[src/rtl/byte_stuffer.sv]
// Byte stuffer for an entropy-coded image stream.
// Pops 33-bit words ({last, 4 bytes MSB first}) from a first-word-fall-through FIFO and
// emits them one byte per cycle over a valid/ready link. Every emitted FF is followed by
// a stuffed 00. After a last-flagged word it optionally appends the FF D9 end marker,
// then pulses frame_done_o for one cycle.
//
// Ports:
//   clk             clock, rising edge
//   rst             asynchronous active-high reset
//   fifo_empty_i    upstream FIFO empty flag
//   fifo_rd_data_i  FIFO head word: [32] last-of-frame, [31:0] four bytes, MSB first
//   fifo_rd_o       combinational pop request
//   out_valid_o     out_byte_o is valid
//   out_ready_i     downstream accepts out_byte_o this cycle
//   out_byte_o      output byte (00 when not valid)
//   frame_done_o    one-cycle pulse after the final byte of a frame
//   byte_cnt_o      bytes handed off in the current frame, stuffing and marker included
module byte_stuffer #(
  parameter bit          EOI_EN    = 1'b1,
  parameter int unsigned CNT_WIDTH = 16
) (
  input  logic                 clk,
  input  logic                 rst,
  input  logic                 fifo_empty_i,
  input  logic [32:0]          fifo_rd_data_i,
  output logic                 fifo_rd_o,
  output logic                 out_valid_o,
  input  logic                 out_ready_i,
  output logic [7:0]           out_byte_o,
  output logic                 frame_done_o,
  output logic [CNT_WIDTH-1:0] byte_cnt_o
);

  typedef enum logic [2:0] {
    StIdle,
    StSend,
    StStuff,
    StEoiFf,
    StEoiD9,
    StDone
  } state_e;

  state_e               state_q, state_d;
  logic [1:0]           idx_q, idx_d;
  logic [31:0]          word_q, word_d;
  logic                 last_q, last_d;
  logic [CNT_WIDTH-1:0] byte_cnt_q, byte_cnt_d;

  logic       fifo_rd;
  logic       hs;
  logic       advance;
  logic [7:0] cur_byte;

  always_comb begin
    unique case (idx_q)
      2'd0:    cur_byte = word_q[31:24];
      2'd1:    cur_byte = word_q[23:16];
      2'd2:    cur_byte = word_q[15:8];
      default: cur_byte = word_q[7:0];
    endcase
  end

  always_comb begin
    state_d      = state_q;
    idx_d        = idx_q;
    word_d       = word_q;
    last_d       = last_q;
    byte_cnt_d   = byte_cnt_q;
    fifo_rd      = 1'b0;
    out_valid_o  = 1'b0;
    out_byte_o   = 8'h00;
    frame_done_o = 1'b0;
    advance      = 1'b0;

    unique case (state_q)
      StIdle: begin
        fifo_rd = ~fifo_empty_i;
        if (!fifo_empty_i) begin
          word_d  = fifo_rd_data_i[31:0];
          last_d  = fifo_rd_data_i[32];
          idx_d   = 2'd0;
          state_d = StSend;
        end
      end
      StSend: begin
        out_valid_o = 1'b1;
        out_byte_o  = cur_byte;
      end
      StStuff: begin
        out_valid_o = 1'b1;
        out_byte_o  = 8'h00;
      end
      StEoiFf: begin
        out_valid_o = 1'b1;
        out_byte_o  = 8'hFF;
      end
      StEoiD9: begin
        out_valid_o = 1'b1;
        out_byte_o  = 8'hD9;
      end
      StDone: begin
        frame_done_o = 1'b1;
        byte_cnt_d   = '0;
        state_d      = StIdle;
      end
      default: state_d = StIdle;
    endcase

    hs = out_valid_o & out_ready_i;

    if (hs) begin
      byte_cnt_d = byte_cnt_q + CNT_WIDTH'(1);
      unique case (state_q)
        StSend: begin
          if (cur_byte == 8'hFF) state_d = StStuff;
          else                   advance = 1'b1;
        end
        StStuff: advance = 1'b1;
        StEoiFf: state_d = StEoiD9;
        StEoiD9: state_d = StDone;
        default: ;
      endcase
    end

    if (advance) begin
      if (idx_q != 2'd3) begin
        idx_d   = idx_q + 2'd1;
        state_d = StSend;
      end else if (!last_q) begin
        // Chain straight into the next word so words stream without a bubble.
        if (!fifo_empty_i) begin
          fifo_rd = 1'b1;
          word_d  = fifo_rd_data_i[31:0];
          last_d  = fifo_rd_data_i[32];
          idx_d   = 2'd0;
          state_d = StSend;
        end else begin
          state_d = StIdle;
        end
      end else begin
        state_d = EOI_EN ? StEoiFf : StDone;
      end
    end
  end

  // The pop strobe is combinational, so it must be masked while reset is held.
  assign fifo_rd_o  = fifo_rd & ~rst;
  assign byte_cnt_o = byte_cnt_q;

  always_ff @(posedge clk or posedge rst) begin
    if (rst) begin
      state_q    <= StIdle;
      idx_q      <= 2'd0;
      word_q     <= 32'h0;
      last_q     <= 1'b0;
      byte_cnt_q <= '0;
    end else begin
      state_q    <= state_d;
      idx_q      <= idx_d;
      word_q     <= word_d;
      last_q     <= last_d;
      byte_cnt_q <= byte_cnt_d;
    end
  end

endmodule

[config.mk]
export PLATFORM = ihp-sg13g2
export DESIGN_NAME = byte_stuffer
export DESIGN_NICKNAME = d
export VERILOG_FILES = /design/src/rtl/byte_stuffer.sv
export SDC_FILE = /design/constraint.sdc
export NUM_CORES = 1
export LEC_CHECK = 0
export BUFFER_PORTS_ARGS = -buffer_cell sg13g2_buf_2
export CORE_ASPECT_RATIO = 1.25
export CORE_MARGIN = 20
export CORE_UTILIZATION = 40
export DETAILED_ROUTE_END_ITERATION = 8
export PLACE_DENSITY = 0.65
export SLEW_MARGIN = 20
export SYNTH_ARGS = -nofsm -noshare
export SYNTH_HDL_FRONTEND = slang
export SYNTH_SLANG_ARGS = --single-unit
[constraint.sdc]
create_clock -name clk -period 2.09 [get_ports clk]
set_input_delay 0.5225 -clock clk [delete_from_list [all_inputs] [get_ports clk]]
set_output_delay 0.5225 -clock clk [all_outputs]
set_load 0.02 [all_outputs]
==> summary.md, run 1 <==
| Metric | Value |
|---|---|
| Status | `completed` |
| R2R setup slack | `340 ps` |
| Tightest Hold Check Type | `reg2reg` |
| FF/Latch Area | `2650 µm²` |
| Peak VDD IR | `6.29 mV` |
| Leakage | `0.572 µW` |
| YS warnings | `1` |
| Area share of the largest cell type after synthesis | `40.5%` |
| Final hold vios | `0` |
| Cells after Synth | `433` |
| CP bufs+invs | `3` |
| FMAX | `0.514 GHz` |
| Die width | `154 µm` |
| Hold Slack | `308 ps` |
| Well tap count | `0` |
| Most common cell after layout, fill and taps aside | `nand3_1` |
| RePlAce Congestion | `0.519` |
| Total number of vias | `3,484` |
| Dpl hpwl | `11.7 mm` |
| Synthesized net count | `470` |
| Largest net degree at the start of global routing | `9` |
| Gr usage total | `7.04%` |
| Final Max Tran Viols | `0` |
| Final ANT Viol Nets | `0` |
| Pwr Density | `615 nW/µm²` |
| Die height | `183 µm` |
| Clock latency on the worst-skew pair | `180 ps` |
| Detailed Route WL | `14.4 mm` |
| Drt first-iter violations | `253` |
| Initial core utilization | `41.1%` |
| Clk slew on worst S/H paths | `30 ps` |
| Placeable Area | `15,900 µm²` |
| # DRC | `0` |
| Yosys cell types | `28` |
| P&R area growth vs syn | `9.74%` |
| Vias per cell | `6.66` |
| CP arrival | `1420 ps` |
| Slowest CP cell | `dfrbpq_2` |
| Initial antenna violation count | `0` |
| Pre-CTS setup slack | `163 ps` |
| Pwr Total | `4410 µW` |
| # Post-CTS Setup Buffers | `0` |
| CP Max Fanout | `8` |
| Share of layout cells above drive strength 1 | `16.1%` |
| Type of the worst setup path | `reg2out` |
| Relative slew slack | `88.5%` |
| Root Buffer | `buf_8` |
| First-pass GRT wire length | `22.5 mm` |
| Fin worst setup slack | `146 ps` |
| Total iterations of the first detailed-routing run | `4` |
| Drt wl/cell | `27.6 µm` |
| H-tree Lvls | `3` |
| CTS sink count | `54` |
| Max stage delay on crit path | `230 ps` |
| Max-fanout violation count | `0` |
| Syn avg cell area | `15.1 µm²` |
| CP Data Required Time | `1570 ps` |
| CTS Buf Count | `9` |
| Post-Syn Area | `6540 µm²` |
| Critical-path cell list | `buf_8, buf_1, mux4_1, nand4_1, or2_1, a21oi_1, nor2_1, buf_2` |
| CTS tree | `built` |
| Area of the multi-input gates | `3160 µm²` |
| Startpoint Class | `register` |
| Synth Register Bits | `54` |
| Cell accounting for the most synthesized area | `dfrbpq_1` |
| Number of cell rows | `37` |
| RSZ-0062 raised after global routing | `false` |
| Synth top area cells | `dfrbpq_1, nand3_1, o21ai_1` |
| Io pins | `64` |
| Nets@finish | `560` |
| Skew final | `2.89 ps` |
| Antenna Cells | `0` |
| Hold_buf cts | `0` |
| Minimum clock period | `1940 ps` |
| Clock tree buffer depth | `2` |
| Vias in the first global route | `3,412` |
| MaxCap Viol Count | `0` |
| Worst Max-Slew Pin Slew | `289 ps` |
| Fill count | `1,006` |
| Crit path capture type | `output pin` |
| Part of the cycle the worst path needs | `93.0%` |
| Most frequent cells in the layout | `nand3_1, buf_2, buf_1, dfrbpq_1, nand2_1` |
| Post-synthesis sequential area ratio | `40.5%` |
| Top delay family on crit path | `simple AND/OR/NAND/NOR gates` |
| Grt ovf | `0` |
| Port bufs | `63` |
| Final setup fails | `0` |
| Die ar. | `28,200 µm²` |
| Fin Setup TNS | `0 ps` |
==> state kept, by name, summed over array words and instances, names as in the netlist <==
signal,cells
state_q,3
word_q,32
byte_cnt_o,16
idx_q,2
last_q,1
==> synthesized netlist by cell type <==
library cell	number
nand2_1	50
xor2_1	1
a221oi_1	1
and4_1	2
nor2_2	1
buf_2	20
buf_4	6
buf_1	14
dfrbpq_1	54
inv_1	11
or3_1	1
nand3b_1	3
buf_16	4
a21oi_1	16
a22oi_1	2
nand4_1	37
mux4_1	8
and2_1	10
buf_8	5
nor2_1	9
or2_1	5
nand3_1	113
o21ai_1	45
nor3_1	1
nand2b_1	2
nor2b_1	3
and3_1	4
a21o_1	5
==> worst reg2reg max path: stages (launching register included) <==
cell and delay [ps]:
dfrbpq_2 230, buf_8 120, mux4_1 260, nand4_1 80, or2_1 100, buf_1 140, buf_1 180, buf_1 210
nand3_1 120, a221oi_1 150
==> where the power goes <==
group | switching (µW) | internal, µW | total, µW
combinational | 931 | 728 | 1660
clock | 248 | 320 | 568
sequential | 256 | 1930 | 2180
total | 1430 | 2980 | 4410
==> final cells by class <==
class                   count  area share (%)
multi-input cells         319            44.1
flip-flops and latches     54            36.9
repair buffers            128            15.1
clock buffers               9            2.96
inverters                  11           0.835
clock inverters             2           0.152
==> stage by stage <==
stage / util [%] / area, µm² / cells
floorplan: - / 6540 / 433
global placement: 43.7 / 6950 / 512
detailed placement: 43.7 / 6950 / 512
CTS: 45.1 / 7170 / 523
global route: 45.1 / 7170 / 523
finish: 45.1 / 7170 / 523
==> per-layer routing <==
metal	part of all wire [%]	GRT usage, %	routed length [µm]	vias up
Metal5	0.24	0	35	-
Metal4	4.3	0.389	614	2
Metal3	42	10.4	6010	91
Metal2	54	18.4	7780	1599
Metal1	-	-	-	1792
==> repair_timing <==
action	4_1_cts	5_1_grt
resized for setup	0	2
hold endpoints to repair	0	0
endpoints found under the setup margin	0	1
==> cell families after synthesis <==
| kind of cell | share of synthesized area, % |
|---|---|
| AOI/OAI and AO/OA | 9.99 |
| xor gates and xnor gates | 0.222 |
| muxes | 4.66 |
| buffers and inverters | 11.2 |
| and+or+nand+nor | 33.5 |
| DFF | 40.5 |
==> worst paths after layout <==
path / start / end / cells after the start
max: idx_q[0] / fifo_rd_o / 8
min: byte_cnt_o[9] / byte_cnt_o[9] / 1
max reg2reg: idx_q[0] / idx_q[1] / 9
min reg2reg: byte_cnt_o[9] / byte_cnt_o[9] / 1
max in group asynchronous: rst / word_q[19] / 4
min in group asynchronous: rst / byte_cnt_o[0] / 2
No activity file was read; power rests on OpenSTA's default activity.
==> inputs of run 2 (changes only) <==
Settings changed: REMOVE_ABC_BUFFERS from default to 1.
==> run 2 against run 1 <==
Via count shrank 0.20%. Sequential cell count is the same. Clock skew shrank 0.65 ps. Utilization fell by 0.30 points. Count of clock-buffer cells in the layout unchanged. Critical path type unchanged. Critical endpoint unchanged. Largest power group unchanged.
==> summary.md, run 2 (synthesis gave the netlist of run 1 again) <==
| Metric | Value |
|---|---|
| Status | `completed` |
| First-pass GRT wire length | `21.5 mm` |
| Io pins | `64` |
| CP arrival | `1420 ps` |
| Type of the worst setup path | `reg2out` |
| Max reg flops | `32` |
| Pwr Total | `4390 µW` |
| Die ar. | `28,200 µm²` |
| Gr usage total | `6.61%` |
| Clk slew on worst S/H paths | `30 ps` |
| Number of cell rows | `37` |
| MaxCap Viol Count | `0` |
| # DRC | `0` |
| Port bufs | `63` |
| Well tap count | `0` |
| CTS Buf Count | `9` |
| Minimum clock period | `1940 ps` |
| Most common cell after layout, fill and taps aside | `nand3_1` |
| Part of the cycle the worst path needs | `92.9%` |
| CTS tree | `built` |
| Root Buffer | `buf_8` |
| Nets@finish | `555` |
| Wire length on Metal2 | `7.34 mm` |
| Final hold vios | `0` |
| Hold path cells | `1` |
| Dpl hpwl | `10.9 mm` |
| RePlAce Congestion | `0.531` |
| Clock latency on the worst-skew pair | `180 ps` |
| # Post-CTS Setup Buffers | `0` |
| Metal3 WL post-DR | `5.94 mm` |
| Pwr Density | `616 nW/µm²` |
| RSZ-0062 raised after global routing | `false` |
| Peak VDD IR | `9.53 mV` |
| Most frequent cells in the layout | `nand3_1, buf_2, buf_1, dfrbpq_1, nand2_1` |
| Grt ovf | `0` |
| Fin Setup TNS | `0 ps` |
| Total iterations of the first detailed-routing run | `6` |
| Fill count | `981` |
| Die height | `183 µm` |
| Share of layout cells above drive strength 1 | `15.1%` |
| Final ANT Viol Nets | `0` |
| Initial antenna violation count | `0` |
| Crit path capture type | `output pin` |
| H-tree Lvls | `3` |
| Clock tree buffer depth | `2` |
| Tightest Hold Check Type | `reg2reg` |
| Drt wl/cell | `26.7 µm` |
| Relative slew slack | `88.1%` |
| Startpoint Class | `register` |
| Post-DP Area | `6900 µm²` |
| Final setup fails | `0` |
| CP Data Required Time | `1570 ps` |
| Antenna Cells | `0` |
| PostCTS Resize Cnt | `0` |
| Reg2reg path depth | `9` |
| Max-fanout violation count | `0` |
| Detailed Route WL | `13.8 mm` |
| Initial core utilization | `41.1%` |
| Hold_buf cts | `0` |
| Skew final | `2.23 ps` |
| Final Max Tran Viols | `0` |
| Die width | `154 µm` |
| FMAX | `0.515 GHz` |
| Vias in the first global route | `3,322` |
| CTS sink count | `54` |
| Top reg by flops | `word_q` |
| CP Max Fanout | `8` |
| Drt first-iter violations | `194` |
| Placeable Area | `15,900 µm²` |
| Worst Max-Slew Pin Slew | `298 ps` |
| Total number of vias | `3,477` |
| Leakage | `0.580 µW` |
| Vias per cell | `6.71` |
| Final instance area | `7130 µm²` |
| Metal4 wire length | `536 µm` |
| Largest net degree at the start of global routing | `9` |
| P&R area growth vs syn | `9.02%` |
==> run 2: changes by cell type in the layout (fill, tap and decap cells not counted) <==
cell,change
buf_2,-7
buf_1,+2
or2_1,-1
or2_2,+1
==> run 2: path summary, 6_finish.rpt <==
path                               start            end  slack [ps]
setup / recovery                idx_q[1]      fifo_rd_o         150
max in group asynchronous            rst  byte_cnt_o[4]         970
hold reg to reg            byte_cnt_o[5]  byte_cnt_o[5]         310
min in group asynchronous            rst     word_q[20]         600
hold / removal             byte_cnt_o[5]  byte_cnt_o[5]         310
setup reg to reg                idx_q[0]     word_q[14]         310
==> run 2: per-layer routing <==
| metal | GRT usage [%] | part of all wire (%) | vias up |
|---|---|---|---|
| Metal3 | 9.74 | 43 | 102 |
| Metal4 | 0.211 | 3.9 | 2 |
| Metal2 | 17.5 | 53 | 1590 |
| Metal1 | - | - | 1783 |
| Metal5 | 0 | 0.036 | - |
==> run 2: cell type report <==
type / count / area, µm² / share of cell area [%]
multi-input combinational: 319 / 3160 / 44.4
sequential: 54 / 2650 / 37.2
timing repair buffer: 123 / 1030 / 14.5
clock buffer: 9 / 212 / 2.98
inverter: 11 / 59.9 / 0.840
clock inverter: 2 / 10.9 / 0.153
==> run 2: worst max-delay path, stage by stage, from the launching register on <==
cell and delay (ps):
dfrbpq_2 230, buf_8 110, mux4_1 240, nand4_1 170, or2_2 210, a21oi_1 120
nor2_1 60, buf_2 100
==> run 2: through the flow <==
stage / utilization (%) / worst slack, ps / hold WS (ps) / cells
3_3_place_gp: 43.3 / 187 / 299 / 507
4_1_cts: 44.7 / 76.6 / 314 / 518
6_report: 44.8 / 149 / 312 / 518
3_5_place_dp: 43.3 / 134 / 304 / 507
2_1_floorplan: - / 25.2 / 301 / 384
5_1_grt: 44.8 / 53.8 / 336 / 518
==> run 2: where the power goes <==
group	switching, µW	internal [µW]	total [µW]
clock	244	320	565
sequential	237	1930	2160
combinational	941	722	1660
total	1420	2970	4390
==> inputs of run 3 (changes only) <==
Settings changed: CORE_MARGIN 20 to default.
==> run 3 against run 2 <==
Register-to-register slack improved by 30 ps. Count of clock-buffer cells in the layout unchanged. Sequential cell count unchanged. Design area decreased by 0.38%. Sequential power about the same. Largest power group unchanged. Global-route usage increased by 0.25 points. Largest cell class unchanged. Utilization decreased by 0.17 points. Fmax increased by 0.42%. Wire length decreased by 5.3%. Setup slack improved by 8.1 ps. Hold slack got worse by 0.99 ps. Critical endpoint unchanged.
==> summary.md, run 3 (synthesis gave the netlist of run 1 again) <==
| Metric | Value |
|---|---|
| Nets@finish | `553` |
| Switching part of the total | `31.9%` |
| Die width | `149 µm` |
| Detailed Route WL | `13.1 mm` |
| Comb pwr share | `37.4%` |
| Leakage | `0.575 µW` |
| CTS Buf Count | `9` |
| Initial core utilization | `41.1%` |
| Final instance area | `7100 µm²` |
| Fin Setup TNS | `0 ps` |
| Minimum clock period | `1930 ps` |
| Port bufs | `63` |
| Hold_buf cts | `0` |
| Peak VDD IR | `6.71 mV` |
| Clk pwr share | `12.9%` |
| Pwr Density | `611 nW/µm²` |
| Final Util | `44.6%` |
| FMAX | `0.517 GHz` |
| Status | `completed` |
| Placed cell count | `505` |
| Initial antenna violation count | `0` |
| Metal3 WL post-DR | `5.63 mm` |
| Die height | `178 µm` |
| Vias in the first global route | `3,345` |
| Part of the cycle the worst path needs | `92.5%` |
| Clk slew on worst S/H paths | `30 ps` |
| Top reg by flops | `word_q` |
| Post-DP Area | `6870 µm²` |
| Tightest Hold Check Type | `reg2reg` |
| Clock tree buffer depth | `2` |
| Antenna Cells | `0` |
| Vias per cell | `6.52` |
| Type of the worst setup path | `reg2out` |
| Drt wl/cell | `25.4 µm` |
| MaxCap Viol Count | `0` |
| Io pins | `64` |
| Pint | `2950 µW` |
| Number of cell rows | `37` |
| Max reg flops | `32` |
| Dpl hpwl | `10.3 mm` |
| R2R setup slack | `340 ps` |
| First-pass GRT wire length | `21.1 mm` |
| Crit path capture type | `output pin` |
| Startpoint Class | `register` |
| Relative slew slack | `83.9%` |
| CP Data Required Time | `1570 ps` |
| Pre-CTS setup slack | `185 ps` |
| Total number of vias | `3,366` |
| Clock latency on the worst-skew pair | `170 ps` |
| CTS sink count | `54` |
| CP arrival | `1410 ps` |
| Most frequent cells in the layout | `nand3_1, buf_2, dfrbpq_1, buf_1, nand2_1` |
| Final setup fails | `0` |
| Worst Max-Slew Pin Slew | `403 ps` |
| Total iterations of the first detailed-routing run | `4` |
| Placeable Area | `15,900 µm²` |
| Grt ovf | `0` |
| Skew final | `2.58 ps` |
| RePlAce Congestion | `0.511` |
| Gr usage total | `6.86%` |
| Most common cell after layout, fill and taps aside | `nand3_1` |
| Well tap count | `0` |
| CP Max Fanout | `8` |
| CTS tree | `built` |
| Final Max Tran Viols | `0` |
| Sw power | `1380 µW` |
| Metal4 wire length | `452 µm` |
| Wire length on Metal2 | `7.01 mm` |
| Die ar. | `26,600 µm²` |
| Fin worst setup slack | `157 ps` |
| Final ANT Viol Nets | `0` |
| Root Buffer | `buf_8` |
| H-tree Lvls | `3` |
| Final cell count without fillers | `516` |
| Largest net degree at the start of global routing | `9` |
| RSZ-0062 raised after global routing | `false` |
| Share of layout cells above drive strength 1 | `15.3%` |
| Reg power frac | `49.6%` |
| Final hold vios | `0` |
| P&R area growth vs syn | `8.61%` |
| Drt first-iter violations | `175` |
| # DRC | `0` |
| Max-fanout violation count | `0` |
[run 3: cell types whose count changed in the layout (fill, tap and decap cells not counted)]
cell / delta
buf_1: -5
or2_2: -1
dfrbpq_1: +1
or2_1: +1
buf_8: -1
buf_2: +4
dfrbpq_2: -1
[run 3: routing by layer]
layer   up-vias  share of wire (%)  global-route usage (%)
Metal4        0                3.5                   0.275
Metal2     1495                 54                    17.9
Metal1     1770                  -                       -
Metal3      101                 43                    10.2
Metal5        -                  0                       0
[run 3: power groups by stage]
stage          Sequential [µW]  Combinational (µW)  Clock (µW)
6_report                  2150                1620         561
5_1_grt                   2190                1800         617
4_1_cts                   2150                1620         575
3_5_place_dp              2160                1620           0
3_3_place_gp              2160                1590           0
2_1_floorplan             2160                1020           0
[run 3: path summary, 6_finish.rpt]
path / start / cells past startpoint / endpoint
setup / recovery: idx_q[0] / 7 / fifo_rd_o
hold / removal: byte_cnt_o[9] / 1 / byte_cnt_o[9]
setup reg to reg: idx_q[0] / 9 / word_q[13]
hold reg to reg: byte_cnt_o[9] / 1 / byte_cnt_o[9]
max in group asynchronous: rst / 4 / word_q[13]
min in group asynchronous: rst / 2 / byte_cnt_o[3]
[run 3: worst max-delay path: stages, from the launching register on]
cell      delay, ps
dfrbpq_1        260
buf_2           180
nand3_1         150
nor2b_1         140
and3_1          210
a21oi_1         110
nor2_1           70
buf_2           110
[run 3: final cells by class]
type | count | area (µm²)
clock buffers | 9 | 212
clock inverters | 2 | 10.9
fillers | 1008 | 8810
inverters | 11 | 59.9
multi-input cells | 319 | 3160
flip-flops and latches | 54 | 2650
repair buffers | 121 | 1010
[run 3: through the flow]
stage | hold slack, ps | total power (µW)
global route | 339 | 4610
CTS | 319 | 4350
finish | 311 | 4340
floorplan | 301 | 3180
detailed placement | 308 | 3780
global placement | 299 | 3750
[run 3: what timing repair did]
item | CTS | global route
resized for setup | 0 | 2
setup buffers | 0 | 0
endpoints found under the setup margin | 0 | 1
